**src/rtl/fwd_pkg.sv**
```systemverilog
// Shared types and select codes for the EX-operand forwarding controller.
// Stage entries record what an in-flight instruction will write back.
package fwd_pkg;

    localparam int RA_W = 5;

    localparam logic [2:0] SEL_RF  = 3'b000;
    localparam logic [2:0] SEL_MEM = 3'b001;
    localparam logic [2:0] SEL_WB  = 3'b010;
    localparam logic [2:0] SEL_RET = 3'b011;

    localparam int STG_EX  = 0;
    localparam int STG_MEM = 1;
    localparam int STG_WB  = 2;
    localparam int STG_RET = 3;
    localparam int STG_N   = 4;

    typedef struct packed {
        logic            valid;
        logic            we;
        logic            load;
        logic [RA_W-1:0] rd;
    } stage_ent_t;

    // x0 is hardwired zero, so a write to it is never a forwarding source.
    function automatic logic is_match(input stage_ent_t s, input logic [RA_W-1:0] rs);
        return s.valid & s.we & (s.rd == rs) & (rs != '0);
    endfunction

endpackage

```
**src/rtl/fwd_src_pick.sv**
```systemverilog
// Priority encoder choosing one EX operand source from the in-flight stages.
// The youngest matching writer wins, since it holds the newest value.
module fwd_src_pick
    import fwd_pkg::*;
#(
    parameter int SEL_W = 3
) (
    input  logic [RA_W-1:0]  rs_i,
    input  stage_ent_t       ex_i,
    input  stage_ent_t       mem_i,
    input  stage_ent_t       wb_i,
    output logic [SEL_W-1:0] sel_o
);

    // Stage names are as seen from ID; one edge later each result sits one stage further on.
    always_comb begin
        sel_o = SEL_W'(SEL_RF);
        if (is_match(ex_i, rs_i)) begin
            sel_o = SEL_W'(SEL_MEM);
        end else if (is_match(mem_i, rs_i)) begin
            sel_o = SEL_W'(SEL_WB);
        end else if (is_match(wb_i, rs_i)) begin
            sel_o = SEL_W'(SEL_RET);
        end
    end

endmodule

```
**src/rtl/fwd_ctrl_unit.sv**
```systemverilog
// Forwarding / load-use hazard controller driving the EX operand mux selects.
// Optional statistics counters are built when FWD_STATS_EN is defined.
module fwd_ctrl_unit
    import fwd_pkg::*;
#(
    parameter int REG_ADDR_W = 5,
    parameter int SEL_W      = 3
`ifdef FWD_STATS_EN
    ,
    parameter int CNT_W      = 32
`endif
) (
    input  logic                  clk,
    input  logic                  rst_n,
    input  logic                  id_valid_i,
    input  logic [REG_ADDR_W-1:0] id_rs1_i,
    input  logic [REG_ADDR_W-1:0] id_rs2_i,
    input  logic [REG_ADDR_W-1:0] id_rd_i,
    input  logic                  id_we_i,
    input  logic                  id_load_i,
    input  logic                  flush_i,
    output logic                  stall_o,
    output logic [SEL_W-1:0]      fwd_sel_a_o,
    output logic [SEL_W-1:0]      fwd_sel_b_o
`ifdef FWD_STATS_EN
    ,
    output logic [CNT_W-1:0]      fwd_cnt_o,
    output logic [CNT_W-1:0]      stall_cnt_o
`endif
);

    stage_ent_t       stg_q [STG_N];
    stage_ent_t       stg_d [STG_N];
    logic [SEL_W-1:0] sel_a_q, sel_a_d;
    logic [SEL_W-1:0] sel_b_q, sel_b_d;
    logic [SEL_W-1:0] pick_a, pick_b;
    logic             stall;
    logic             issue;

    fwd_src_pick #(.SEL_W(SEL_W)) u_pick_a (
        .rs_i  (id_rs1_i),
        .ex_i  (stg_q[STG_EX]),
        .mem_i (stg_q[STG_MEM]),
        .wb_i  (stg_q[STG_WB]),
        .sel_o (pick_a)
    );

    fwd_src_pick #(.SEL_W(SEL_W)) u_pick_b (
        .rs_i  (id_rs2_i),
        .ex_i  (stg_q[STG_EX]),
        .mem_i (stg_q[STG_MEM]),
        .wb_i  (stg_q[STG_WB]),
        .sel_o (pick_b)
    );

    always_comb begin
        // rs2 is checked even for instrs that ignore it; a spurious stall only costs a cycle.
        stall = id_valid_i & ~flush_i
              & stg_q[STG_EX].valid & stg_q[STG_EX].load & stg_q[STG_EX].we
              & (stg_q[STG_EX].rd != '0)
              & ((stg_q[STG_EX].rd == id_rs1_i) | (stg_q[STG_EX].rd == id_rs2_i));
        issue = id_valid_i & ~flush_i & ~stall;

        stg_d[STG_EX] = '0;
        if (issue) begin
            stg_d[STG_EX].valid = 1'b1;
            stg_d[STG_EX].we    = id_we_i;
            stg_d[STG_EX].load  = id_load_i;
            stg_d[STG_EX].rd    = id_rd_i;
        end
        for (int i = 1; i < STG_N; i++) begin
            stg_d[i] = stg_q[i-1];
        end

        sel_a_d = issue ? pick_a : SEL_W'(SEL_RF);
        sel_b_d = issue ? pick_b : SEL_W'(SEL_RF);
    end

    always_ff @(posedge clk or negedge rst_n) begin
        if (!rst_n) begin
            for (int i = 0; i < STG_N; i++) begin
                stg_q[i] <= '0;
            end
            sel_a_q <= SEL_W'(SEL_RF);
            sel_b_q <= SEL_W'(SEL_RF);
        end else begin
            for (int i = 0; i < STG_N; i++) begin
                stg_q[i] <= stg_d[i];
            end
            sel_a_q <= sel_a_d;
            sel_b_q <= sel_b_d;
        end
    end

    assign stall_o     = stall;
    assign fwd_sel_a_o = sel_a_q;
    assign fwd_sel_b_o = sel_b_q;

`ifdef FWD_STATS_EN
    logic [CNT_W-1:0] fwd_cnt_q, fwd_cnt_d;
    logic [CNT_W-1:0] stall_cnt_q, stall_cnt_d;

    // Counted against the value being registered, so A and B can add up to 2 per edge.
    always_comb begin
        fwd_cnt_d   = fwd_cnt_q + CNT_W'(sel_a_d != '0) + CNT_W'(sel_b_d != '0);
        stall_cnt_d = stall_cnt_q + CNT_W'(stall);
    end

    always_ff @(posedge clk or negedge rst_n) begin
        if (!rst_n) begin
            fwd_cnt_q   <= '0;
            stall_cnt_q <= '0;
        end else begin
            fwd_cnt_q   <= fwd_cnt_d;
            stall_cnt_q <= stall_cnt_d;
        end
    end

    assign fwd_cnt_o   = fwd_cnt_q;
    assign stall_cnt_o = stall_cnt_q;
`endif

endmodule
```
**config.mk**
```make
export PLATFORM = ihp-sg13g2
export DESIGN_NAME = fwd_ctrl_unit
export DESIGN_NICKNAME = d
export VERILOG_FILES = /design/src/rtl/fwd_pkg.sv /design/src/rtl/fwd_src_pick.sv /design/src/rtl/fwd_ctrl_unit.sv
export SDC_FILE = /design/constraint.sdc
export NUM_CORES = 1
export LEC_CHECK = 0
export BUFFER_PORTS_ARGS = -buffer_cell sg13g2_buf_1
export CORE_UTILIZATION = 54
export DETAILED_ROUTE_END_ITERATION = 12
export PLACE_DENSITY = 0.79
export SYNTH_ARGS = -nofsm -noshare
export SYNTH_HDL_FRONTEND = slang
export SYNTH_SLANG_ARGS = --single-unit
```
**constraint.sdc**
```tcl
create_clock -name clk -period 1.25 [get_ports clk]
set_input_delay 0.0625 -clock clk [delete_from_list [all_inputs] [get_ports clk]]
set_output_delay 0.0625 -clock clk [all_outputs]
set_load 0.01 [all_outputs]
```
# Word-level counts from Yosys, hierarchy flattened
# Index checks and enable logic that the tools add are counted.
dict set report word_totals {
  reg_bits 28
  latchBits 0
  ramBits 0
  rom_bits 0
  input_bits 21
  out_inout_bits 7
  mem_count 0
}
dict set report classes {
  addsub 0
  mul 0
  n_div 0
  order_cmp 0
  eq_ne 6
  n_shift 0
  n_mux 9
  n_bitwise 25
  reduce_logical 3
}
# operator count
set ops {}
lappend ops {{== test 5 bit} 6}
lappend ops {{bitwise AND 1 bit} 22}
lappend ops {{two-way mux 3 bit} 6}
lappend ops {{nonzero test 5 bit} 3}
lappend ops {{two-way mux 8 bit} 1}
lappend ops {{two-way mux 2 bit} 2}
lappend ops {{NOT 1 bit} 2}
lappend ops {{OR 1 bit} 1}

# Logic depth before layout (Yosys ltp)
# Gate-level depths: netlist of run 1.
dict set report logic_depth {
  word_depth 10
  depth_mapped 6
}

# Modules after synthesis
# From an unflattened synthesis of run 1, not the netlist that was laid out.
dict set report unflattened {
  hier_cells 172
  hier_area_um2 2935.7
}
# mod instances cells_each area_per_inst_um2 seq_area_each_um2
set modules_own_cells {}
lappend modules_own_cells {fwd_ctrl_unit 1 80 1955.9 1469.7}
lappend modules_own_cells {fwd_src_pick 2 46 489.9 0.0}

# Worst setup path after synthesis of run 1
# No wires, ideal clock.
dict set report synth_path {
  path_type {reg-to-reg}
  start {reg stg_q (netlist bit stg_d[18])}
  end {reg sel_b_q[1], in the netlist fwd_sel_b_o[1]}
  setup_time_ns 0.119
  t_arrival_ns 0.858
  t_required_ns 1.131
  setup_slack_ns 0.273
  path_stages_with_launch 7
  n_path_buf 1
  synth_period_minus_slack_ns 0.977
  cell_sequence {dfrbpq_1 -> xor2_1 -> nor3_2 -> a22oi_1 -> o21ai_1 -> buf_8 -> nor2_2}
}
dict set report synth_between {
  elab_chain_cells 6
}
# item line
set synth_rtl {}
lappend synth_rtl {{from (decl)} fwd_ctrl_unit.sv:32} ;# stage_ent_t stg_q [STG_N];
lappend synth_rtl {{from (signal, indexed assignment)} fwd_ctrl_unit.sv:88} ;# stg_q[i] <= stg_d[i];
lappend synth_rtl {{== test 5 bit, or another cell as far along} fwd_ctrl_unit.sv:61} ;# & ((stg_q[STG_EX].rd == id_rs1_i) | (stg_q[STG_EX].rd == id_rs2_i));
lappend synth_rtl {{OR 1 bit or bitwise AND 1 bit (tied branches)} {fwd_ctrl_unit.sv:61, fwd_ctrl_unit.sv:60}}
lappend synth_rtl {{bitwise AND 1 bit} fwd_ctrl_unit.sv:61}
lappend synth_rtl {{NOT 1 bit} fwd_ctrl_unit.sv:62} ;# issue = id_valid_i & ~flush_i & ~stall;
lappend synth_rtl {{bitwise AND 1 bit} fwd_ctrl_unit.sv:62}
lappend synth_rtl {{two-way mux 3 bit (*)} fwd_ctrl_unit.sv:76} ;# sel_b_d = issue ? pick_b : SEL_W'(SEL_RF);
lappend synth_rtl {{net sel_b_d[1]} fwd_ctrl_unit.sv:35} ;# logic [SEL_W-1:0] sel_b_q, sel_b_d;
lappend synth_rtl {{to (signal assigned)} fwd_ctrl_unit.sv:85} ;# sel_b_q <= SEL_W'(SEL_RF);
lappend synth_rtl {{to (signal assigned)} fwd_ctrl_unit.sv:91} ;# sel_b_q <= sel_b_d;
lappend synth_rtl {{to (decl)} fwd_ctrl_unit.sv:35}
# Mark *: on every way through the listed nets, which the timed path passes. The rest lies on a longest branch.

==> results of run 1 <==
[state kept, by name (all words and copies together), names as in the netlist]
signal	count
fwd_sel_a_o	2
stg_d	22
fwd_sel_b_o	2
[timing repair]
action                    4_1_cts  5_1_grt
setup buffers                   0        0
hold endpoints to repair        4        2
hold buffers                    4        2
[per-stage QoR]
step | instances | cell area, µm²
finish | 159 | 2650
global route | 159 | 2650
CTS | 157 | 2610
detailed placement | 146 | 2490
global placement | 146 | 2490
floorplan | 115 | 2280
[cell families (layout without fill, tap and decap cells)]
kind of cell,after synthesis,after routing
xor gates and xnor gates,30,30
other,1,2
buffers and inverters,11,55
DFF,26,26
AOI/OAI and AO/OA,6,6
and+or+nand+nor,40,40
[worst max-delay path by stage]
stage	startpoint	end	slack, ns	depth (start not counted)
after CTS	stg_d[16]	stg_d[19]	0.11	6
after global placement	stg_d[18]	stg_d[20]	0.16	6
after detailed placement	stg_d[16]	stg_d[16]	0.14	6
after floorplan	stg_d[18]	fwd_sel_b_o[1]	0.27	6
after global routing	stg_d[18]	stg_d[19]	0.03	6
final	stg_d[18]	stg_d[19]	0.12	6
[power breakdown]
group	total [W]	internal [W]	switching [W]
Sequential	0.00116	0.00114	0.0000132
Clock	0.000241	0.0000852	0.000155
Combinational	0.000128	0.0000618	0.0000661
[cells in the final DEF (no fill, tap or decap), types with 2 or more instances in the layout]
cell type,Yosys,routed
xor2_1,12,12
nor3_1,2,2
o21ai_1,3,3
xnor2_1,18,18
dfrbpq_1,26,26
nor2_2,9,9
nor3_2,2,2
buf_1,2,34
tielo,1,2
nand2b_1,3,3
buf_2,0,5
inv_1,7,9
or4_1,2,2
dlygate4sd3_1,0,6
a21oi_1,2,2
or2_1,2,2
nor4_1,5,5
nand4_1,7,7
nor2_1,3,3
nand3_1,2,2
[layout make-up]
type	count	area (µm²)
flip-flops and latches	26	1270
fillers	165	1240
multi-input cells	76	911
repair buffers	40	345
clock buffers	5	45.4
inverters	8	45.4
tie cells	2	14.5
clock inverters	2	10.9
[routing by layer]
layer,vias up,track usage
Metal5,-,0
Metal4,2,0
Metal3,21,0.0886
Metal2,404,0.139
Metal1,486,-
[worst max-delay path: cells and delay by family (launching register included)]
family	cells	cell delay, ns
xor gates and xnor gates	1	0.12
DFF	1	0.23
AOI/OAI and AO/OA	2	0.24
buffers and inverters	1	0.24
and+or+nand+nor	2	0.19
==> out/summary.txt, run 1 <==
Slew @ Worst Pin = 0.231 ns
DIE HEIGHT = 99.9 µm
Post-synth top cells = dfrbpq_1 (26), xnor2_1 (18), xor2_1 (12), nor2_2 (9)
H-tree depth = 2
Most used DFF post-synth = dfrbpq_1
Vias = 913
I/O pins = 28
CTS Buf Count = 5
Reg2Reg Depth = 6
Pleak = 94.7 nW
Reg2Reg Setup Slack = 0.12 ns
RR Startpoint = stg_d[18]
Multiplexer share of the synthesized area = 0
Count leader, synth = dfrbpq_1
Worst-path clk slew = 0.07 ns
FF-to-FF End = stg_d[19]
Die Footprint = 9980 µm²
First-pass GRT wire length = 5850 µm
P per Cell Area = 577 nW/µm²
Vias per inst = 5.74
Post_cts resized = 0
Largest net degree at the start of global routing = 9
Crit-path max cell delay = 0.24 ns
F_max = 887 MHz
Rows = 16
Relative slew slack = 0.908
Skew final = 0.00676 ns
Crit Path Max Fanout = 8
Outcome = finished clean
Min-Delay Path Depth = 3
Chip width = 99.9 µm
Type of the worst setup path = reg2reg
RSZ-0062 raised after global routing = false
Final period util = 0.902
Routability Congestion = 0.522
Metal2 WL = 1840 µm
Hold wc startpoint = id_rd_i[3]
XOR/XNOR Fraction of Synth Area = 0.191
CTS tree = done
Clock buffer depth = 2
Routed wl Metal4 = 75 µm
Post-layout net count = 180
Mapped Area = 2280 µm²
Vias in the first global route = 916
Core Area = 3890 µm²
Total Power = 0.00153 W
DRC viols = 0
Routed Antenna Nets = 0
Initial DRC Count = 84
WL Metal3 = 1680 µm
Endpoint class of the critical path = flop
Setup_tns = 0 ns
Worst min-delay path category = in2reg
Max-slew violations = 0
Fin crit period = 1.13 ns
Share of the synthesized area in the top cell type = 0.560
N_taps = 0
Clock sink count = 26
Mean Syn Cell Area = 20.0 µm²
Post-synthesis cell count = 114
Largest family of logic cells by synthesized area = XOR/XNOR gates
DP HPWL = 2910 µm
Global route overflow = 0
Seq cells post-synth = 26
Hold Vio Cnt, Final = 0
Worst Setup Start Kind = flop
Area delta synth->final = 16.3%
Synth area leader = dfrbpq_1
Post-Route WL = 3610 µm
Synth cell types = 24
Max-fanout violation count = 0
CTS root buffer = buf_2
Arrival time of the worst setup path = 1.21 ns
Crit-path slowest cell = buf_1
Initial core utilization = 0.585
Compound-Gate Fraction of Synth Area = 0.0247
Worst Path Required = 1.33 ns
YS warnings = 1
Drt pass-1 iters = 4
Simple-gate share of the synthesized area = 0.184
Final setup viols = 0
Synth top area cells = dfrbpq_1 (56%), xnor2_1 (11%), xor2_1 (7.7%)
Initial antenna violation count = 0
Register area share after synthesis = 0.560
Util after Layout = 0.680
Clk Latency, worst-skew pair = 0.19 ns
Peak supply drop = 0.00485 V
Share of cells above drive strength 1 = 0.107
Pre-CTS setup slack = 0.141 ns
Inserted Diodes = 0
Final worst setup slack = 0.123 ns
Worst Hold Slack = 0.0172 ns
Port Buffer Count = 25
MaxCap Viol Count = 0
Total GRT Usage = 0.0554
Hold-critical path endpoint = stg_d[19]
Highest routed layer = Metal5
Post-DR wirelength/cell = 22.7 µm
Crit-path cells = xor2_1 -> nor3_2 -> a22oi_1 -> o21ai_1 -> buf_1 -> nor2_2
(Power assumes the default switching activity.)
==> run 2, diff against run 1 <==
--- a/config.mk
+++ b/config.mk
@@ -5,10 +5,11 @@
 export SDC_FILE = /design/constraint.sdc
 export NUM_CORES = 1
 export LEC_CHECK = 0
-export BUFFER_PORTS_ARGS = -buffer_cell sg13g2_buf_1
-export CORE_UTILIZATION = 54
+export BUFFER_PORTS_ARGS = -buffer_cell sg13g2_buf_2
+export CORE_ASPECT_RATIO = 1.4
+export CORE_UTILIZATION = 35
 export DETAILED_ROUTE_END_ITERATION = 12
-export PLACE_DENSITY = 0.79
+export PLACE_DENSITY = 0.55
 export SYNTH_ARGS = -nofsm -noshare
 export SYNTH_HDL_FRONTEND = slang
 export SYNTH_SLANG_ARGS = --single-unit
==> constraint.sdc (replaced) <==
create_clock -name clk -period 1.45 [get_ports clk]
set_input_delay 0.0725 -clock clk [delete_from_list [all_inputs] [get_ports clk]]
set_output_delay 0.0725 -clock clk [all_outputs]
set_load 0.01 [all_outputs]
==> run 2 against run 1 <==
Net effect: register-to-register slack improved by 0.16 ns; sequential share of layout area increased by 0.87 points; clock power increased by 17%; hold slack improved by 0.0088 ns; non-clock buffer count decreased by 9; wire length increased by 9.5%; first-iteration DRC count decreased by 23%; core utilization decreased by 26 points; cell area decreased by 1.8%; global-route usage decreased by 1.0 points.
==> out/summary.txt, run 2 (synthesis results as in run 1) <==
Metal2 WL = 2280 µm (was 1840 µm)
Vias per inst = 5.79 (was 5.74)
Core Area = 6140 µm² (was 3890 µm²)
Max-slew violations = 0 (unchanged)
Pleak = 230 nW (was 94.7 nW)
Post_cts resized = 0 (unchanged)
Worst Setup Start Kind = flop (unchanged)
Clk Latency, worst-skew pair = 0.20 ns (was 0.19 ns)
First-pass GRT wire length = 6360 µm (was 5850 µm)
Port Buffer Count = 25 (unchanged)
Routed Antenna Nets = 0 (unchanged)
Arrival time of the worst setup path = 1.24 ns (was 1.21 ns)
Sw frac = 0.157 (was 0.154)
DIE HEIGHT = 130 µm (was 99.9 µm)
MaxCap Viol Count = 0 (unchanged)
Total GRT Usage = 0.0449 (was 0.0554)
Int Pwr = 0.00117 W (was 0.00129 W)
Worst Hold Slack = 0.0260 ns (was 0.0172 ns)
N_taps = 0 (unchanged)
Routed wl Metal4 = 8 µm (was 75 µm)
Die Footprint = 13,400 µm² (was 9980 µm²)
DP HPWL = 3150 µm (was 2910 µm)
Global route overflow = 0 (unchanged)
Crit Path Max Fanout = 8 (unchanged)
Fin crit period = 1.16 ns (was 1.13 ns)
Hold Vio Cnt, Final = 0 (unchanged)
Post-DR wirelength/cell = 26.3 µm (was 22.7 µm)
Worst min-delay path category = in2reg (unchanged)
Final period util = 0.803 (was 0.902)
Drt pass-1 iters = 3 (was 4)
Area delta synth->final = 14.2% (was 16.3%)
CTS tree = done (unchanged)
Hold buffers post-CTS = 0 (was 4)
Vias = 868 (was 913)
Post-layout net count = 171 (was 180)
Setup Buffers After CTS = 0 (unchanged)
Largest net degree at the start of global routing = 9 (unchanged)
Chip width = 103 µm (was 99.9 µm)
Final setup viols = 0 (unchanged)
Type of the worst setup path = reg2reg (unchanged)
Routability Congestion = 0.494 (was 0.522)
Initial antenna violation count = 0 (unchanged)
Initial DRC Count = 65 (was 84)
H-tree depth = 2 (unchanged)
Sw power = 0.000219 W (was 0.000235 W)
Worst-path clk slew = 0.05 ns (was 0.07 ns)
Clock buffer depth = 2 (unchanged)
Peak supply drop = 0.00382 V (was 0.00485 V)
Clock Power Share = 0.203 (was 0.158)
Outcome = finished clean (unchanged)
P per Cell Area = 536 nW/µm² (was 577 nW/µm²)
Clock sink count = 26 (unchanged)
Endpoint class of the critical path = flop (unchanged)
Share of cells above drive strength 1 = 0.280 (was 0.107)
Initial core utilization = 0.371 (was 0.585)
Max-fanout violation count = 0 (unchanged)
F_max = 858 MHz (was 887 MHz)
I/O pins = 28 (unchanged)
WL Metal3 = 1650 µm (was 1680 µm)
DRC viols = 0 (unchanged)
CTS root buffer = buf_4 (was buf_2)
Rows = 24 (was 16)
Commonest non-fill, non-tap cell in the layout = dfrbpq_1 (was buf_1)
Post-Route WL = 3950 µm (was 3610 µm)
Logic gate share of total power = 0.076 (was 0.084)
RSZ-0062 raised after global routing = false (unchanged)
Relative slew slack = 0.910 (was 0.908)
Skew final = 0.00450 ns (was 0.00676 ns)
Most frequent cells in the layout = dfrbpq_1 (26), buf_2 (25), xnor2_1 (18), xor2_1 (12) (was buf_1 (34), dfrbpq_1 (26), xnor2_1 (18), xor2_1 (12))
Max reg flops = 22 (unchanged)
Slew @ Worst Pin = 0.227 ns (was 0.231 ns)
Vias in the first global route = 930 (was 916)
Worst Path Required = 1.53 ns (was 1.33 ns)
Inserted Diodes = 0 (unchanged)
Sequential group share of total power = 0.721 (was 0.758)
CTS Buf Count = 5 (unchanged)
Setup_tns = 0 ns (unchanged)
-- run 2: stage by stage --
step / utilization / cell area (µm²) / instances / worst slack (ns) / total power (W)
after floorplan: - / 2280 / 115 / 0.473 / 0.00107
after global placement: 0.410 / 2510 / 143 / 0.333 / 0.00112
after detailed placement: 0.410 / 2510 / 143 / 0.297 / 0.00112
after CTS: 0.423 / 2600 / 150 / 0.283 / 0.00141
after global routing: 0.423 / 2600 / 150 / 0.210 / 0.00145
final: 0.423 / 2600 / 150 / 0.285 / 0.00139
-- run 2: routing by layer --
metal,GRT usage,share of wire
Metal5,0,0
Metal2,0.125,0.58
Metal3,0.0627,0.42
Metal4,0,0.0020
-- run 2: area by class of cell --
cell class | count | area [µm²]
clock buffer | 5 | 72.6
clock inverter | 2 | 10.9
fill | 392 | 3540
inverter | 8 | 45.4
multi-input combinational | 76 | 911
sequential | 26 | 1270
tie | 2 | 14.5
timing repair buffer | 31 | 270
-- run 2: path summary, 6_finish.rpt --
check                           startpoint        end  slack, ns  depth (start not counted)
worst min register to register   stg_d[23]  stg_d[15]       0.21                          0
worst min-delay path               id_we_i  stg_d[22]       0.03                          3
max in group asynchronous            rst_n   stg_d[6]       1.08                          2
worst max register to register   stg_d[16]  stg_d[18]       0.29                          6
min in group asynchronous            rst_n  stg_d[14]       0.09                          1
worst max-delay path             stg_d[16]  stg_d[18]       0.29                          6
-- run 2: critical path: stages (launching register included) --
cell,delay (ns)
dfrbpq_1,0.22
xor2_1,0.12
nor3_2,0.13
a22oi_1,0.12
o21ai_1,0.15
buf_1,0.25
nor2_2,0.06
-- run 2: power by group through the flow --
stage | Sequential (W) | Combinational [W] | Clock [W]
final | 0.00100 | 0.000106 | 0.000282
after global routing | 0.00100 | 0.000118 | 0.000327
after CTS | 0.00100 | 0.000106 | 0.000296
after detailed placement | 0.00102 | 0.000106 | 0
after global placement | 0.00102 | 0.000103 | 0
after floorplan | 0.00101 | 0.0000584 | 0
==> run 3, diff against run 2 <==
--- a/config.mk
+++ b/config.mk
@@ -5,11 +5,12 @@
 export SDC_FILE = /design/constraint.sdc
 export NUM_CORES = 1
 export LEC_CHECK = 0
+export ABC_AREA = 1
 export BUFFER_PORTS_ARGS = -buffer_cell sg13g2_buf_2
 export CORE_ASPECT_RATIO = 1.4
 export CORE_UTILIZATION = 35
 export DETAILED_ROUTE_END_ITERATION = 12
-export PLACE_DENSITY = 0.55
+export PLACE_DENSITY = 0.56
 export SYNTH_ARGS = -nofsm -noshare
 export SYNTH_HDL_FRONTEND = slang
 export SYNTH_SLANG_ARGS = --single-unit
==> constraint.sdc (replaced) <==
create_clock -name clk -period 1 [get_ports clk]
set_input_delay 0.05 -clock clk [delete_from_list [all_inputs] [get_ports clk]]
set_output_delay 0.05 -clock clk [all_outputs]
set_load 0.01 [all_outputs]
==> run 3 against run 2 <==
Net effect: via count grew 32%; critical path type unchanged; synthesized area is 12% higher; clock-buffer cell count unchanged; critical endpoint is now stg_d[19]; hold slack worse by 0.018 ns; flip-flop and latch count stayed put; synthesized cell count increased by 47%.
==> out/summary.txt, run 3 <==
Peak supply drop = 0.0150 V (was 0.00382 V)
Core Area = 7030 µm² (was 6140 µm²)
Endpoint class of the critical path = flop (unchanged)
Pre-CTS setup slack = 0.0137 ns (was 0.297 ns)
I/O pins = 28 (unchanged)
Worst Setup Start Kind = flop (unchanged)
Vias = 1,147 (was 868)
F_max = 1010 MHz (was 858 MHz)
Initial antenna violation count = 0 (unchanged)
Inserted Diodes = 0 (unchanged)
Mapped Area = 2550 µm² (was 2280 µm²)
Metal2 Use GR = 0.135 (was 0.125)
Util after Layout = 0.437 (was 0.423)
Worst min-delay path category = in2reg (unchanged)
Area delta synth->final = 20.3% (was 14.2%)
Crit Path Max Fanout = 7 (was 8)
Commonest non-fill, non-tap cell in the layout = nand2_1 (was dfrbpq_1)
Vias in the first global route = 1,155 (was 930)
First-pass GRT wire length = 7390 µm (was 6360 µm)
Hold wc startpoint = id_load_i (was id_we_i)
Outcome = finished clean (unchanged)
Vias per inst = 5.41 (was 5.79)
Relative slew slack = 0.917 (was 0.910)
Fin crit period = 0.993 ns (was 1.16 ns)
P per Cell Area = 680 nW/µm² (was 536 nW/µm²)
Synth cell types = 20 (was 24)
Skew final = 0.00752 ns (was 0.00450 ns)
Finished Cell Area = 3070 µm² (was 2600 µm²)
Sw frac = 0.169 (was 0.157)
Sw power = 0.000352 W (was 0.000219 W)
Compound-Gate Fraction of Synth Area = 0.0107 (was 0.0247)
Clock buffer depth = 2 (unchanged)
Chip width = 107 µm (was 103 µm)
Post-synthesis cell count = 168 (was 114)
Max-slew violations = 0 (unchanged)
Die Footprint = 14,600 µm² (was 13,400 µm²)
DP HPWL = 3770 µm (was 3150 µm)
Synth area leader = dfrbpq_1 (unchanged)
Logic gate share of total power = 0.099 (was 0.076)
Placed inst area = 2820 µm² (was 2510 µm²)
Worst-path clk slew = 0.05 ns (about the same)
XOR/XNOR Fraction of Synth Area = 0.114 (was 0.191)
Most used DFF post-synth = dfrbpq_1 (unchanged)
DIE HEIGHT = 136 µm (was 130 µm)
DRC viols = 0 (unchanged)
Largest net degree at the start of global routing = 9 (unchanged)
Routed Antenna Nets = 0 (unchanged)
Post-DR wirelength/cell = 22.2 µm (was 26.3 µm)
Mean Syn Cell Area = 15.2 µm² (was 20.0 µm²)
Worst Hold Slack = 0.00783 ns (was 0.0260 ns)
Register area share after synthesis = 0.499 (was 0.560)
Multiplexer share of the synthesized area = 0 (unchanged)
Clock Power Share = 0.202 (was 0.203)
Post-Route WL = 4700 µm (was 3950 µm)
Clk Latency, worst-skew pair = 0.20 ns (about the same)
N_taps = 0 (unchanged)
Routability Congestion = 0.523 (was 0.494)
Grt Metal4 use = 0.00264 (was 0)
RSZ-0062 raised after global routing = true (was false)
Post-layout net count = 233 (was 171)
Seq cells post-synth = 26 (unchanged)
Clock sink count = 26 (unchanged)
Worst Path Required = 1.08 ns (was 1.53 ns)
Largest family of logic cells by synthesized area = simple AND/OR/NAND/NOR gates (was XOR/XNOR gates)
Max-fanout violation count = 0 (unchanged)
Count leader, synth = nand2_1 (was dfrbpq_1)
Simple-gate share of the synthesized area = 0.323 (was 0.184)
Total GRT Usage = 0.0481 (was 0.0449)
Final period util = 0.993 (was 0.803)
Hold Vio Cnt, Final = 0 (unchanged)
Final worst setup slack = 0.00663 ns (was 0.285 ns)
CTS Buf Count = 5 (unchanged)
Rows = 26 (was 24)
Post-synth top cells = nand2_1 (42), dfrbpq_1 (26), nor2_1 (26), inv_1 (13) (was dfrbpq_1 (26), xnor2_1 (18), xor2_1 (12), nor2_2 (9))
Type of the worst setup path = reg2reg (unchanged)
Metal3 track demand over resource = 0.0634 (was 0.0627)
Pleak = 257 nW (was 230 nW)
Synth top area cells = dfrbpq_1 (50%), nand2_1 (12%), nor2_1 (7.4%) (was dfrbpq_1 (56%), xnor2_1 (11%), xor2_1 (7.7%))
Global route overflow = 0 (unchanged)
Sequential group share of total power = 0.699 (was 0.721)
Int Pwr = 0.00173 W (was 0.00117 W)
Initial core utilization = 0.363 (was 0.371)
CTS tree = done (unchanged)
MaxCap Viol Count = 0 (unchanged)
Final setup viols = 0 (unchanged)
RR Startpoint = stg_d[20] (was stg_d[16])
Slew @ Worst Pin = 0.209 ns (was 0.227 ns)
Share of cells above drive strength 1 = 0.311 (was 0.280)
Most frequent cells in the layout = nand2_1 (37), nor2_1 (25), buf_2 (24), dfrbpq_1 (21), inv_1 (14) (was dfrbpq_1 (26), buf_2 (25), xnor2_1 (18), xor2_1 (12))
Initial DRC Count = 48 (was 65)
Arrival time of the worst setup path = 1.07 ns (was 1.24 ns)
Share of the synthesized area in the top cell type = 0.499 (was 0.560)
CTS root buffer = buf_4 (unchanged)
YS warnings = 1 (unchanged)
Max reg flops = 22 (unchanged)
Port Buffer Count = 25 (unchanged)
Drt pass-1 iters = 4 (was 3)
Worst Setup SP = stg_d[20] (was stg_d[16])
H-tree depth = 2 (unchanged)
GR peak layer = Metal2 (unchanged)
==> run 3: cell types whose count changed after synthesis, sizes merged, moves of 3 or more <==
cell   delta
nand2    +45
nor2     +18
nor2b    +11
inv       +8
xnor2     -8
nand4     -7
nand3     +4
nor4      -4
nor3      -3
==> run 3: cell type report <==
| class | instances | area [µm²] |
|---|---|---|
| clock buffers | 5 | 72.6 |
| clock inverters | 2 | 10.9 |
| tie cells | 2 | 14.5 |
| fillers | 454 | 3960 |
| multi-input cells | 122 | 1180 |
| repair buffers | 39 | 403 |
| inverters | 16 | 102 |
| flip-flops and latches | 26 | 1280 |
==> run 3: power groups by stage <==
stage / combinational [W] / clock, W / sequential (W)
final: 0.000207 / 0.000422 / 0.00146
after global routing: 0.000232 / 0.000464 / 0.00146
after CTS: 0.000191 / 0.000425 / 0.00146
after detailed placement: 0.000186 / 0 / 0.00147
after global placement: 0.000181 / 0 / 0.00147
after floorplan: 0.000108 / 0 / 0.00147
==> run 3: metal layers <==
metal   wire length, µm  share of wire
Metal2             2740           0.58
Metal3             1740           0.37
Metal4              215          0.046
Metal5                0              0
==> run 3: cells by family after synthesis <==
group,count (synthesis)
other,1
AOI/OAI and AO/OA,3
DFF,26
and+or+nand+nor,99
xor gates and xnor gates,20
buffers and inverters,19
==> run 3: path summary, 6_finish.rpt <==
path | to | slack, ns | cells past startpoint
max | stg_d[19] | 0.007 | 8
min | stg_d[21] | 0.008 | 2
max reg2reg | stg_d[19] | 0.007 | 8
min reg2reg | stg_d[7] | 0.21 | 0
max in group asynchronous | stg_d[20] | 0.64 | 2
min in group asynchronous | stg_d[22] | 0.08 | 1
==> run 3: stage by stage <==
stage	TNS (ns)	power [W]	std cells
3_3_place_gp	0	0.00165	198
2_1_floorplan	0	0.00158	169
6_report	0	0.00209	212
3_5_place_dp	0	0.00166	198
4_1_cts	0	0.00207	209
5_1_grt	-0.525	0.00215	212
==> run 3: critical path, stage by stage, from the launching register on <==
cell      delay (ns)
dfrbpq_2        0.20
buf_1           0.08
buf_1           0.07
nor4_2          0.13
nor3_2          0.06
nand2_2         0.05
nand2_2         0.12
buf_8           0.13
nor2b_2         0.04
==> run 3: timing repair <==
action	4_1_cts	5_1_grt
setup buffers	4	1
resized for setup	5	15
pin swaps	2	5
endpoints found under the setup margin	1	13
hold buffers	0	3
endpoints found under the hold margin	0	3
